--- config.mk ---
export PLATFORM = asap7
export DESIGN_NAME = mul_hilo_unit_flat
export DESIGN_NICKNAME = d
export VERILOG_FILES = /design/src/rtl/mul_hilo_unit_pkg.sv /design/src/rtl/mul_hilo_unit_if.sv /design/src/rtl/mul_hilo_unit_shift_add.sv /design/src/rtl/mul_hilo_unit.sv /design/src/flat_wrapper.sv
export SDC_FILE = /design/constraint.sdc
export NUM_CORES = 1
export LEC_CHECK = 0
export BUFFER_PORTS_ARGS = -buffer_cell BUFx4_ASAP7_75t_R
export CORE_MARGIN = 2.5
export CORE_UTILIZATION = 55
export CORNER = BC
export DETAILED_ROUTE_END_ITERATION = 7
export PLACE_DENSITY = 0.86
export SYNTH_ARGS = -nofsm -noshare
export SYNTH_HDL_FRONTEND = slang
export SYNTH_SLANG_ARGS = --single-unit
--- constraint.sdc ---
# times in ps, capacitances in fF
create_clock -name clk -period 350 [get_ports clk]
set_clock_uncertainty 15 [all_clocks]
set_input_delay 52.5 -clock clk [delete_from_list [all_inputs] [get_ports clk]]
set_output_delay 52.5 -clock clk [all_outputs]
set_load 5 [all_outputs]
--- src/rtl/mul_hilo_unit_pkg.sv ---
// Shared types and constants for the HI/LO multiply unit.
package mul_hilo_unit_pkg;

  localparam int W_DEF     = 32;
  localparam int CNT_W_DEF = 6;

  typedef enum logic [1:0] {MS_IDLE, MS_RUN, MS_FIX} mul_state;

  localparam logic [1:0] MC_NONE = 2'b00;
  localparam logic [1:0] MC_HI   = 2'b01;
  localparam logic [1:0] MC_LO   = 2'b10;

  localparam logic [1:0] AM_MUL  = 2'b01;

  // True when the move select requests a read of HI or LO.
  function automatic logic is_move(input logic [1:0] mc);
    return (mc == MC_HI) || (mc == MC_LO);
  endfunction

endpackage

--- src/rtl/mul_hilo_unit_if.sv ---
// Issue/read bundle between the execute-stage control and the HI/LO multiply unit.
interface mul_hilo_unit_if #(
  parameter int W = 32
);

  logic         start;
  logic         is_signed;
  logic [W-1:0] src_a;
  logic [W-1:0] src_b;
  logic [1:0]   mc;
  logic [W-1:0] hilo_out;
  logic         busy;
  logic         stall;
  logic         done;

  modport master (
    output start, is_signed, src_a, src_b, mc,
    input  hilo_out, busy, stall, done
  );

  modport slave (
    input  start, is_signed, src_a, src_b, mc,
    output hilo_out, busy, stall, done
  );

endinterface

--- src/rtl/mul_hilo_unit_shift_add.sv ---
// Shift-add datapath for the iterative multiplier: holds the magnitude
// operands and the 2W-bit partial product, one multiplier bit per step.
module mul_shift_add
  import mul_hilo_unit_pkg::*;
#(
  parameter int W     = 32,
  parameter int CNT_W = 6
) (
  input  logic             clk,
  input  logic             reset,
  input  logic             load,
  input  logic             step,
  input  logic [CNT_W-1:0] extra_shift,
  input  logic [W-1:0]     mcand_in,
  input  logic [W-1:0]     mplr_in,
  output logic             tail_zero,
  output logic [2*W-1:0]   prod
);

  logic [W-1:0] mcand;
  logic [W-1:0] mplr;
  logic [W-1:0] hi;
  logic [W-1:0] lo;
  logic [W:0]   sum;

  // Conditional add of the multiplicand into the upper half, carry kept in bit W.
  always_comb begin
    sum = {1'b0, hi};
    if (mplr[0]) begin
      sum = {1'b0, hi} + {1'b0, mcand};
    end
  end

  // Bits above the one consumed this step; all zero means nothing more to add.
  assign tail_zero = ~|mplr[W-1:1];
  assign prod      = {hi, lo};

  // Load operands on issue, then add-and-shift once per step; extra_shift
  // collapses the remaining add-free iterations into the same edge.
  always_ff @(posedge clk) begin
    if (reset) begin
      mcand <= '0;
      mplr  <= '0;
      hi    <= '0;
      lo    <= '0;
    end else if (load) begin
      mcand <= mcand_in;
      mplr  <= mplr_in;
      hi    <= '0;
      lo    <= '0;
    end else if (step) begin
      mplr     <= mplr >> 1;
      {hi, lo} <= {sum[W:1], sum[0], lo[W-1:1]} >> extra_shift;
    end
  end

endmodule

--- src/rtl/mul_hilo_unit.sv ---
// Iterative 32x32 MULT/MULTU unit with HI/LO registers, MFHI/MFLO read
// port and pipeline stall. Optional build macro MUL_EARLY_EXIT_EN ends the
// iteration as soon as the remaining multiplier bits are all zero.
module mul_hilo_unit
  import mul_hilo_unit_pkg::*;
#(
  parameter int W     = 32,
  parameter int CNT_W = 6
) (
  input  logic            clk,
  input  logic            reset,
  mul_hilo_unit_if.slave  bus
);

`ifdef MUL_EARLY_EXIT_EN
  localparam bit EARLY_EXIT = 1'b1;
`else
  localparam bit EARLY_EXIT = 1'b0;
`endif

  mul_state         state;
  logic [CNT_W-1:0] cnt;
  logic             neg;
  logic [W-1:0]     hi_reg;
  logic [W-1:0]     lo_reg;
  logic             busy_q;
  logic             done_q;

  logic [W-1:0]     a_abs;
  logic [W-1:0]     b_abs;
  logic             load;
  logic             step;
  logic             tail_zero;
  logic             last_iter;
  logic             exit_now;
  logic [CNT_W-1:0] extra_shift;
  logic [2*W-1:0]   prod;
  logic [2*W-1:0]   fixed;

  // Magnitudes are W-bit unsigned, so the most negative value maps to itself.
  assign a_abs = (bus.is_signed && bus.src_a[W-1]) ? (~bus.src_a + 1'b1) : bus.src_a;
  assign b_abs = (bus.is_signed && bus.src_b[W-1]) ? (~bus.src_b + 1'b1) : bus.src_b;

  assign load        = (state == MS_IDLE) && bus.start;
  assign step        = (state == MS_RUN);
  assign last_iter   = (cnt == CNT_W'(W - 1));
  assign exit_now    = last_iter || (EARLY_EXIT && tail_zero);
  assign extra_shift = (EARLY_EXIT && exit_now) ? (CNT_W'(W - 1) - cnt) : '0;
  assign fixed       = neg ? (~prod + 1'b1) : prod;

  mul_shift_add #(
    .W     (W),
    .CNT_W (CNT_W)
  ) u_shift_add (
    .clk         (clk),
    .reset       (reset),
    .load        (load),
    .step        (step),
    .extra_shift (extra_shift),
    .mcand_in    (a_abs),
    .mplr_in     (b_abs),
    .tail_zero   (tail_zero),
    .prod        (prod)
  );

  // Sequencing FSM: accept an issue in IDLE, iterate in RUN, sign-fix and commit HI/LO in FIX.
  always_ff @(posedge clk) begin
    if (reset) begin
      state  <= MS_IDLE;
      cnt    <= '0;
      neg    <= 1'b0;
      hi_reg <= '0;
      lo_reg <= '0;
      busy_q <= 1'b0;
      done_q <= 1'b0;
    end else begin
      done_q <= 1'b0;
      case (state)
        MS_IDLE: begin
          if (bus.start) begin
            neg    <= bus.is_signed & (bus.src_a[W-1] ^ bus.src_b[W-1]);
            cnt    <= '0;
            busy_q <= 1'b1;
            state  <= MS_RUN;
          end
        end
        MS_RUN: begin
          cnt <= cnt + 1'b1;
          if (exit_now) begin
            state <= MS_FIX;
          end
        end
        MS_FIX: begin
          {hi_reg, lo_reg} <= fixed;
          done_q <= 1'b1;
          busy_q <= 1'b0;
          state  <= MS_IDLE;
        end
        default: begin
          state  <= MS_IDLE;
          busy_q <= 1'b0;
        end
      endcase
    end
  end

  // MFHI/MFLO read mux straight off the committed registers.
  always_comb begin
    bus.hilo_out = '0;
    if (bus.mc == MC_HI) begin
      bus.hilo_out = hi_reg;
    end else if (bus.mc == MC_LO) begin
      bus.hilo_out = lo_reg;
    end
  end

  assign bus.busy  = busy_q;
  assign bus.done  = done_q;
  assign bus.stall = busy_q && (bus.start || is_move(bus.mc));

endmodule
--- src/flat_wrapper.sv ---
// flat-port wrapper written by rule: the top's interface ports become plain ports
module mul_hilo_unit_flat import mul_hilo_unit_pkg::*;
#(
  parameter int W     = 32,
  parameter int CNT_W = 6
)
  (clk, reset, bus_start, bus_is_signed, bus_src_a, bus_src_b, bus_mc, bus_hilo_out, bus_busy, bus_stall, bus_done);
  mul_hilo_unit_if #(.W(W)) bus_i ();
  input  logic clk;
  input  logic reset;
  input wire logic [$bits(bus_i.start)-1:0] bus_start;
  input wire logic [$bits(bus_i.is_signed)-1:0] bus_is_signed;
  input wire logic [$bits(bus_i.src_a)-1:0] bus_src_a;
  input wire logic [$bits(bus_i.src_b)-1:0] bus_src_b;
  input wire logic [$bits(bus_i.mc)-1:0] bus_mc;
  output wire logic [$bits(bus_i.hilo_out)-1:0] bus_hilo_out;
  output wire logic [$bits(bus_i.busy)-1:0] bus_busy;
  output wire logic [$bits(bus_i.stall)-1:0] bus_stall;
  output wire logic [$bits(bus_i.done)-1:0] bus_done;
  assign bus_i.start = bus_start;
  assign bus_i.is_signed = bus_is_signed;
  assign bus_i.src_a = bus_src_a;
  assign bus_i.src_b = bus_src_b;
  assign bus_i.mc = bus_mc;
  assign bus_hilo_out = bus_i.hilo_out;
  assign bus_busy = bus_i.busy;
  assign bus_stall = bus_i.stall;
  assign bus_done = bus_i.done;
  mul_hilo_unit #(.W(W), .CNT_W(CNT_W)) u_core (.clk(clk), .reset(reset), .bus(bus_i));
endmodule
==> flow_summary.ini, run 1 <==
[run_status]
status = finished clean

[floorplan]
core_area_um2 = 374.7
start_util = 0.5633
rows = 71
die_h_um = 24.59
io_pins = 105
die_x_um = 24.59
die_area_um2 = 604.7

[synthesis]
synth_comb_area_leader = compound AO/OA/AOI/OAI gates
synthXorXnorAreaFrac = 0.1498
ys.flop_type = DFFHQNx1
netlist_instances = 1637
syn_nets = 1708
synth-simple-area-share = 0.2194
seq_area_frac_synth = 0.2804
synth_top_area_cell = DFFHQNx1
syn_avg_cell_area_um2 = 0.1289
ys_ff_latch = 203
synth_fa_ha_area_frac = 0.01029
ys.warnings.count = 1
synth_compound_area_frac = 0.2746
synthTopCellsByArea = DFFHQNx1 28%, XNOR2x2 9.9%, OA211x2 7.3%
yosysUniqueCellTypes = 39
synth_top_area_frac = 0.2804
synth_area_um2 = 211.1
synthArstFlopShare = 0

[final_layout]
antenna_cells = 0
syn2layout_area_growth_pct = 8.655
drive_gt1_frac = 0.4640
fin_util = 0.6120
num-nets-final = 1775

[cts]
cts_htree_levels = 1
clk_pin_slew_worst_paths_ps = 13
clockBufferDepth = 3
cts_resized = 0
clk_latency_ps = 72
cts_tree = built
numCtsBuffers = 24
root_buffer = BUFx4
cts_num_sinks = 203

[critical_path]
slowest_delay_ps = 38
worst_setup_path_end_kind = register
path_cells = INVx1 > FAx1 > MAJx2 > OAI21x1 > AOI211x1 > OAI22x1 > AOI211x1 > OR5x1 > AND3x1 > XNOR2x2 > OA211x2
required_ps = 397
crit_family = compound AO/OA/AOI/OAI gates
cp_num_cells = 11
path_buf_inv = 1
cp_slowest_cell = DFFHQNx1
worstPathMaxFanout = 5
critPathArrivalTime_ps = 376
crit_path_start_kind = register
crit_top_cell = AOI211x1
rrSetupSlack_ps = 21
r2r_cells = 11
crit_type = reg2reg

[power]
peakVddDrop_mv = 3.923
leakage_nw = 162.4
powerDensity_nw_per_um2 = 10620
finalPower_mw = 2.436

[timing]
setup_viol = 0
post-route-min-period_ps = 329.4
finalSetupTns_ps = 0
final_max_slew_viol_count = 0
max_freq_ghz = 3.036
worst_slack_ps = 20.64
rsz0062_at_grt = no
hold_viol_final = 0
tightest_slew_ps = 174.1
period_share = 0.9410
slew_headroom = 0.4560

[grt]
grt_max_degree = 49
grt_pass1_wl_um = 7033
grt-ovfl-total = 0
grt_pass1_vias = 13780
grt_use_total = 0.08510

[min_path]
min_path_cells = 4
min_path_type = in2reg

[detailed_routing]
first_pass_iters = 4
initialDrtViolationCount = 576
ant_nets = 0
via_per_inst = 8.271
wl_m2_um = 1766
wl_m4_um = 484
totalWireLength_um = 4492
num_vias = 15420
m3_length_um = 2131
drc = 0
wire_per_inst_um = 2.410

[place]
globalplace.congestion = 0.6174
pre_cts_ws_ps = -0.8688
portBuffers = 104
hpwl_um = 3452

[job]
maxCapViolations = 0
==> layer usage <==
metal,vias to the layer above,GRT usage,share of wire
M3,983,0.1675,0.47
M4,101,0.02193,0.11
M5,0,0.01436,0.024
M7,-,0,0
M1,5957,-,-
M6,0,0,0
M2,8377,0.2078,0.39
==> report_power, final <==
part           switching (mW)  internal, mW
clock network           0.326         0.482
logic                   0.293         0.349
registers              0.0524         0.933
total                   0.672          1.76
==> final cells by class <==
| class | instances | area (um^2) |
|---|---|---|
| repair buffers | 192 | 18.25 |
| clock buffers | 43 | 6.692 |
| fillers | 1779 | 145.4 |
| multi-input cells | 1219 | 138.2 |
| inverters | 64 | 2.799 |
| clock inverters | 1 | 0.07290 |
| well taps | 142 | 4.141 |
| flip-flops and latches | 203 | 59.21 |
==> stage by stage <==
step           hold slack [ps]  std cells  instance area [um^2]
2_1_floorplan            25.29       1637                 211.1
3_3_place_gp             26.59       1800                 221.1
3_5_place_dp             27.24       1800                 221.1
4_1_cts                 0.3336       1861                 229.1
5_1_grt                 0.4173       1864                 229.3
6_report                 4.650       1864                 229.3
==> path summary, 6_finish.rpt <==
| path | endpoint | from |
|---|---|---|
| max | u_core.u_shift_add.hi[27] | u_core.u_shift_add.hi[1] |
| max reg2reg | u_core.u_shift_add.hi[27] | u_core.u_shift_add.hi[1] |
| min reg2reg | u_core.state[1] | u_core.cnt[5] |
| min | u_core.u_shift_add.mcand[25] | bus_src_a[25] |
==> tightest hold or removal path: stages <==
cell and delay [ps]:
BUFx2 10, BUFx4 17, NAND3x1 6, AO32x1 18
==> cells in the final DEF, fill, tap and decap left out, drive strengths merged, types with 11 or more instances in the layout <==
cell type,n
BUF,235
AND4,40
XOR2,66
OAI21,36
AND3,41
OA21,82
NOR2,59
AOI21,23
MAJ,15
AO32,17
INV,65
OR2,30
DFFHQN,203
AO221,34
AO21,100
NAND2,148
OA211,133
OAI22,43
OA22,11
OR3,67
AND2,84
XNOR2,131
AND5,16
==> synth_stat cells, drive strengths merged (2+ instances only) <==
master	count
AND3	41
OA222	3
OR4	8
AOI221	2
NAND3	3
NOR2	59
NOR3	3
OA211	133
XNOR2	131
INV	64
OR5	8
NAND2	148
OAI22	43
AO32	17
OA21	82
AOI211	5
AO21	100
AO221	34
OA22	11
AND2	84
AOI21	23
OR2	30
OR3	67
BUF	151
OAI21	36
DFFHQN	203
AND4	40
AOI22	4
MAJ	15
XOR2	66
OA31	3
AND5	16
==> kinds of logic (layout without fill, tap and decap cells) <==
family          after synthesis  after routing
xor+xnor                    197            197
fa+ha+maj                    16             16
compound gates              499            499
simple gates                507            507
buf+inv                     215            300
flops                       203            203
==> timing repair <==
item	CTS	global route
hold buffers	17	3
hold endpoints to repair	12	3
setup buffers	0	0
Note: power is estimated with default switching activity, not from simulation.
==> run 2: changes to the inputs <==
--- a/config.mk
+++ b/config.mk
@@ -5,12 +5,14 @@
 export SDC_FILE = /design/constraint.sdc
 export NUM_CORES = 1
 export LEC_CHECK = 0
+export ABC_CLOCK_PERIOD_IN_PS = 350
 export BUFFER_PORTS_ARGS = -buffer_cell BUFx4_ASAP7_75t_R
 export CORE_MARGIN = 2.5
-export CORE_UTILIZATION = 55
+export CORE_UTILIZATION = 62
 export CORNER = BC
 export DETAILED_ROUTE_END_ITERATION = 7
-export PLACE_DENSITY = 0.86
+export MAX_ROUTING_LAYER = M5
+export PLACE_DENSITY = 0.94
 export SYNTH_ARGS = -nofsm -noshare
 export SYNTH_HDL_FRONTEND = slang
 export SYNTH_SLANG_ARGS = --single-unit
==> flow_summary.ini, run 2 (synthesis gave the netlist of run 1 again) <==
[run_status]
status = finished clean

[cts]
root_buffer = BUFx4
cts_htree_levels = 1
clk_pin_slew_worst_paths_ps = 13
clk_latency_ps = 74
cts_tree = built
cts_num_sinks = 203
clockBufferDepth = 3
cts_resized = 0
numCtsBuffers = 24

[floorplan]
die_x_um = 23.45
io_pins = 105
die_h_um = 23.45
start_util = 0.6355
die_area_um2 = 549.9
core_area_um2 = 332.1
rows = 67

[place]
portBuffers = 104
placedCellCount = 1792
hpwl_um = 3404
globalplace.congestion = 0.7024

[grt]
grt_use_total = 0.1224
grt_max_degree = 57
grt_pass1_vias = 13890
grt_pass1_wl_um = 7066
grt-ovfl-total = 0

[job]
maxCapViolations = 0

[detailed_routing]
num_vias = 15550
first_pass_iters = 4
drc = 0
ant_nets = 0
wire_per_inst_um = 2.436
initialDrtViolationCount = 447
totalWireLength_um = 4517
via_per_inst = 8.387

[timing]
post-route-min-period_ps = 328.1
final_max_slew_viol_count = 0
slew_headroom = 0.4313
finalSetupTns_ps = 0
tightest_slew_ps = 182.0
max_freq_ghz = 3.048
hold_viol_final = 0
rsz0062_at_grt = no
setup_viol = 0
period_share = 0.9373

[critical_path]
required_ps = 399
crit_path_start_kind = register
critPathArrivalTime_ps = 377
worst_setup_path_end_kind = register
worstPathMaxFanout = 5
crit_type = reg2reg

[final_layout]
drive_gt1_frac = 0.4634
num-fill-cells = 1530
antenna_cells = 0
stdcell_count = 1854
syn2layout_area_growth_pct = 8.434
final_cell_mix = 202 x DFFHQNx1, 146 x NAND2x1, 133 x OA211x2
layout_commonest_cell = DFFHQNx1
num-nets-final = 1773

[power]
leakage_nw = 162.3
powerDensity_nw_per_um2 = 10510
peakVddDrop_mv = 4.530

[min_path]
min_path_type = in2reg
run 2: layer usage:
| metal | up-vias | wire length, um | GRT usage |
|---|---|---|---|
| M7 | - | 0 | - |
| M6 | 0 | 0 | - |
| M5 | 0 | 126 | 0.01873 |
| M4 | 112 | 555 | 0.02293 |
| M3 | 1082 | 2230 | 0.1963 |
| M2 | 8404 | 1605 | 0.2152 |
| M1 | 5952 | - | - |
run 2: final cells by class:
class,instances,area [um^2],share of cell area
multi-input cells,1219,138.2,0.6037
flip-flops and latches,203,59.21,0.2587
repair buffers,190,18.11,0.07912
clock buffers,39,6.065,0.02650
well taps,134,3.907,0.01707
inverters,64,2.799,0.01223
clock inverters,5,0.6124,0.002675
run 2: final timing paths:
kind	to	start	slack (ps)	depth (start not counted)
max	u_core.u_shift_add.hi[27]	u_core.u_shift_add.hi[1]	22	11
max reg2reg	u_core.u_shift_add.hi[27]	u_core.u_shift_add.hi[1]	22	11
min reg2reg	u_core.state[1]	u_core.cnt[5]	26	1
min	u_core.u_shift_add.mcand[22]	bus_src_a[22]	3	4
run 2: repair_timing:
action	in CTS	in global routing
endpoints found under the hold margin	14	0
setup buffers	0	0
hold buffers	18	0
run 2: worst max-delay path: stages (launching register included):
cell and delay [ps]:
DFFHQNx1 38, INVx1 21, FAx1 27, MAJx2 26, OAI21x1 18, AOI211x1 25
OAI22x1 23, AOI211x1 30, OR5x1 36, AND3x1 17, XNOR2x2 22, OA211x2 19
run 2: metrics by stage:
step	setup slack (ps)	cell area (um^2)	hold WS, ps	utilization	power [mW]
floorplan	12.81	211.1	25.29	-	1.553
global placement	4.867	220.9	26.88	0.6651	1.631
detailed placement	5.333	220.9	27.76	0.6651	1.640
CTS	25.60	228.9	0.6877	0.6891	2.399
global route	10.61	228.9	0.3935	0.6891	2.458
finish	21.93	228.9	3.342	0.6891	2.405
run 2: power breakdown:
group	switching (mW)	internal [mW]
sequential	0.0502	0.932
combinational	0.295	0.347
clock	0.338	0.442
==> run 3: changes to the inputs <==
--- a/config.mk
+++ b/config.mk
@@ -8,11 +8,12 @@
 export ABC_CLOCK_PERIOD_IN_PS = 350
 export BUFFER_PORTS_ARGS = -buffer_cell BUFx4_ASAP7_75t_R
 export CORE_MARGIN = 2.5
-export CORE_UTILIZATION = 62
+export CORE_UTILIZATION = 50
 export CORNER = BC
 export DETAILED_ROUTE_END_ITERATION = 7
 export MAX_ROUTING_LAYER = M5
-export PLACE_DENSITY = 0.94
+export PLACE_DENSITY = 0.81
+export SLEW_MARGIN = 10
 export SYNTH_ARGS = -nofsm -noshare
 export SYNTH_HDL_FRONTEND = slang
 export SYNTH_SLANG_ARGS = --single-unit
==> flow_summary.ini, run 3 (synthesis gave the netlist of run 1 again) <==
[cts]
cts_resized = 0
root_buffer = BUFx4
cts_setup_buffers = 0
clk_latency_ps = 72
clockBufferDepth = 3
hold_buffers = 13
cts_htree_levels = 1
numCtsBuffers = 24
cts_tree = built
clk_pin_slew_worst_paths_ps = 12
cts_num_sinks = 203

[floorplan]
start_util = 0.5093
die_h_um = 25.55
rows = 75
io_pins = 105
die_x_um = 25.55
die_area_um2 = 652.6
core_area_um2 = 414.4

[final_layout]
multi_input_area_um2 = 138.2
stdcell_count = 1868
drive_gt1_frac = 0.4627
layout_commonest_cell = DFFHQNx1
num-fill-cells = 2039
num-nets-final = 1774
syn2layout_area_growth_pct = 8.558
antenna_cells = 0
regArea_um2 = 59.21
design_area_um2 = 229.1
final_cell_mix = 202 x DFFHQNx1, 146 x NAND2x1, 133 x OA211x2

[critical_path]
reg2reg_from = u_core.u_shift_add.hi[1]
r2r_cells = 11
required_ps = 397
worstPathMaxFanout = 5
critPathArrivalTime_ps = 365
crit_type = reg2reg
crit_start = u_core.u_shift_add.hi[1]
rrSetupSlack_ps = 32
crit_path_start_kind = register
r2r_end = u_core.u_shift_add.hi[27]
worst_setup_path_end_kind = register

[grt]
grt_pass1_wl_um = 6960
grt_use_total = 0.1030
grt_max_degree = 58
grt-ovfl-total = 0
grt_pass1_vias = 13570

[detailed_routing]
ant_nets = 0
via_per_inst = 8.140
totalWireLength_um = 4477
wl_m2_um = 1795
wl_m4_um = 456
wire_per_inst_um = 2.397
m3_length_um = 2109
drc = 0
initialDrtViolationCount = 404
first_pass_iters = 4
num_vias = 15210

[run_status]
status = finished clean

[timing]
period_share = 0.9078
rsz0062_at_grt = no
post-route-min-period_ps = 317.7
finalSetupTns_ps = 0
final_max_slew_viol_count = 0
setup_viol = 0
max_freq_ghz = 3.147
slew_headroom = 0.4305
hold_viol_final = 0
tightest_slew_ps = 182.2

[power]
leakage_nw = 162.3
powerDensity_nw_per_um2 = 10440
peakVddDrop_mv = 3.128

[min_path]
min_path_type = in2reg
hold_path_end = u_core.u_shift_add.mcand[24]
hold_start = bus_src_a[24]
min_path_cells = 4

[job]
maxCapViolations = 0

[place]
hpwl_um = 3432
dpl_cell_area_um2 = 221.7
portBuffers = 104
placedCellCount = 1811
globalplace.congestion = 0.6836
-- run 3: cell types whose count changed in the layout (fill, tap and decap cells not counted), sizes merged --
| cell | previous run | this run |
|---|---|---|
| BUF | 229 | 232 |
| INV | 68 | 64 |
| CKINVDC | 1 | 0 |
-- run 3: how the worst max path moves through the flow --
stage | cells after the start | slack, ps | endpoint
after floorplan | 9 | 13 | u_core.u_shift_add.mcand[29]
after global placement | 10 | 3 | u_core.u_shift_add.mcand[29]
after detailed placement | 10 | 5 | u_core.u_shift_add.mcand[29]
after CTS | 11 | 32 | u_core.u_shift_add.hi[27]
after global routing | 11 | 23 | u_core.u_shift_add.hi[27]
final | 11 | 32 | u_core.u_shift_add.hi[27]
-- run 3: routing by layer --
| layer | vias up | global-route usage | share of wire |
|---|---|---|---|
| M6 | 0 | - | 0 |
| M4 | 86 | 0.02114 | 0.10 |
| M2 | 8355 | 0.1924 | 0.40 |
| M3 | 812 | 0.1563 | 0.47 |
| M7 | - | - | 0 |
| M1 | 5952 | - | - |
| M5 | 0 | 0.01319 | 0.026 |
-- run 3: critical path, stage by stage, from the launching register on --
cell	delay [ps]
DFFHQNx1	38
INVx1	16
FAx1	24
MAJx2	25
OAI21x1	19
AOI211x1	25
OAI22x1	23
AOI211x1	30
OR5x1	35
AND3x1	17
XNOR2x2	22
OA211x2	18
-- run 3: report_power, final --
part           internal [mW]  switching [mW]
Sequential             0.933          0.0526
Combinational          0.349           0.291
Clock                  0.452           0.314
Total                   1.73           0.658
-- run 3: area by class of cell --
cell class                      count  area share
Multi-Input combinational cell   1219      0.6030
Tap cell                          150     0.01909
Clock buffer                       41     0.02749
Inverter                           64     0.01222
Sequential cell                   203      0.2584
Timing Repair Buffer              191     0.07979
-- run 3: per-stage QoR --
stage                 util  worst slack [ps]  hold WS [ps]  power, mW
finish              0.5529             32.27         4.625      2.393
global route        0.5529             22.74        0.5224      2.449
CTS                 0.5524             31.63       0.01135      2.394
detailed placement  0.5349             4.689         27.36      1.644
global placement    0.5349             2.998         26.43      1.637
floorplan                -             12.81         25.29      1.553
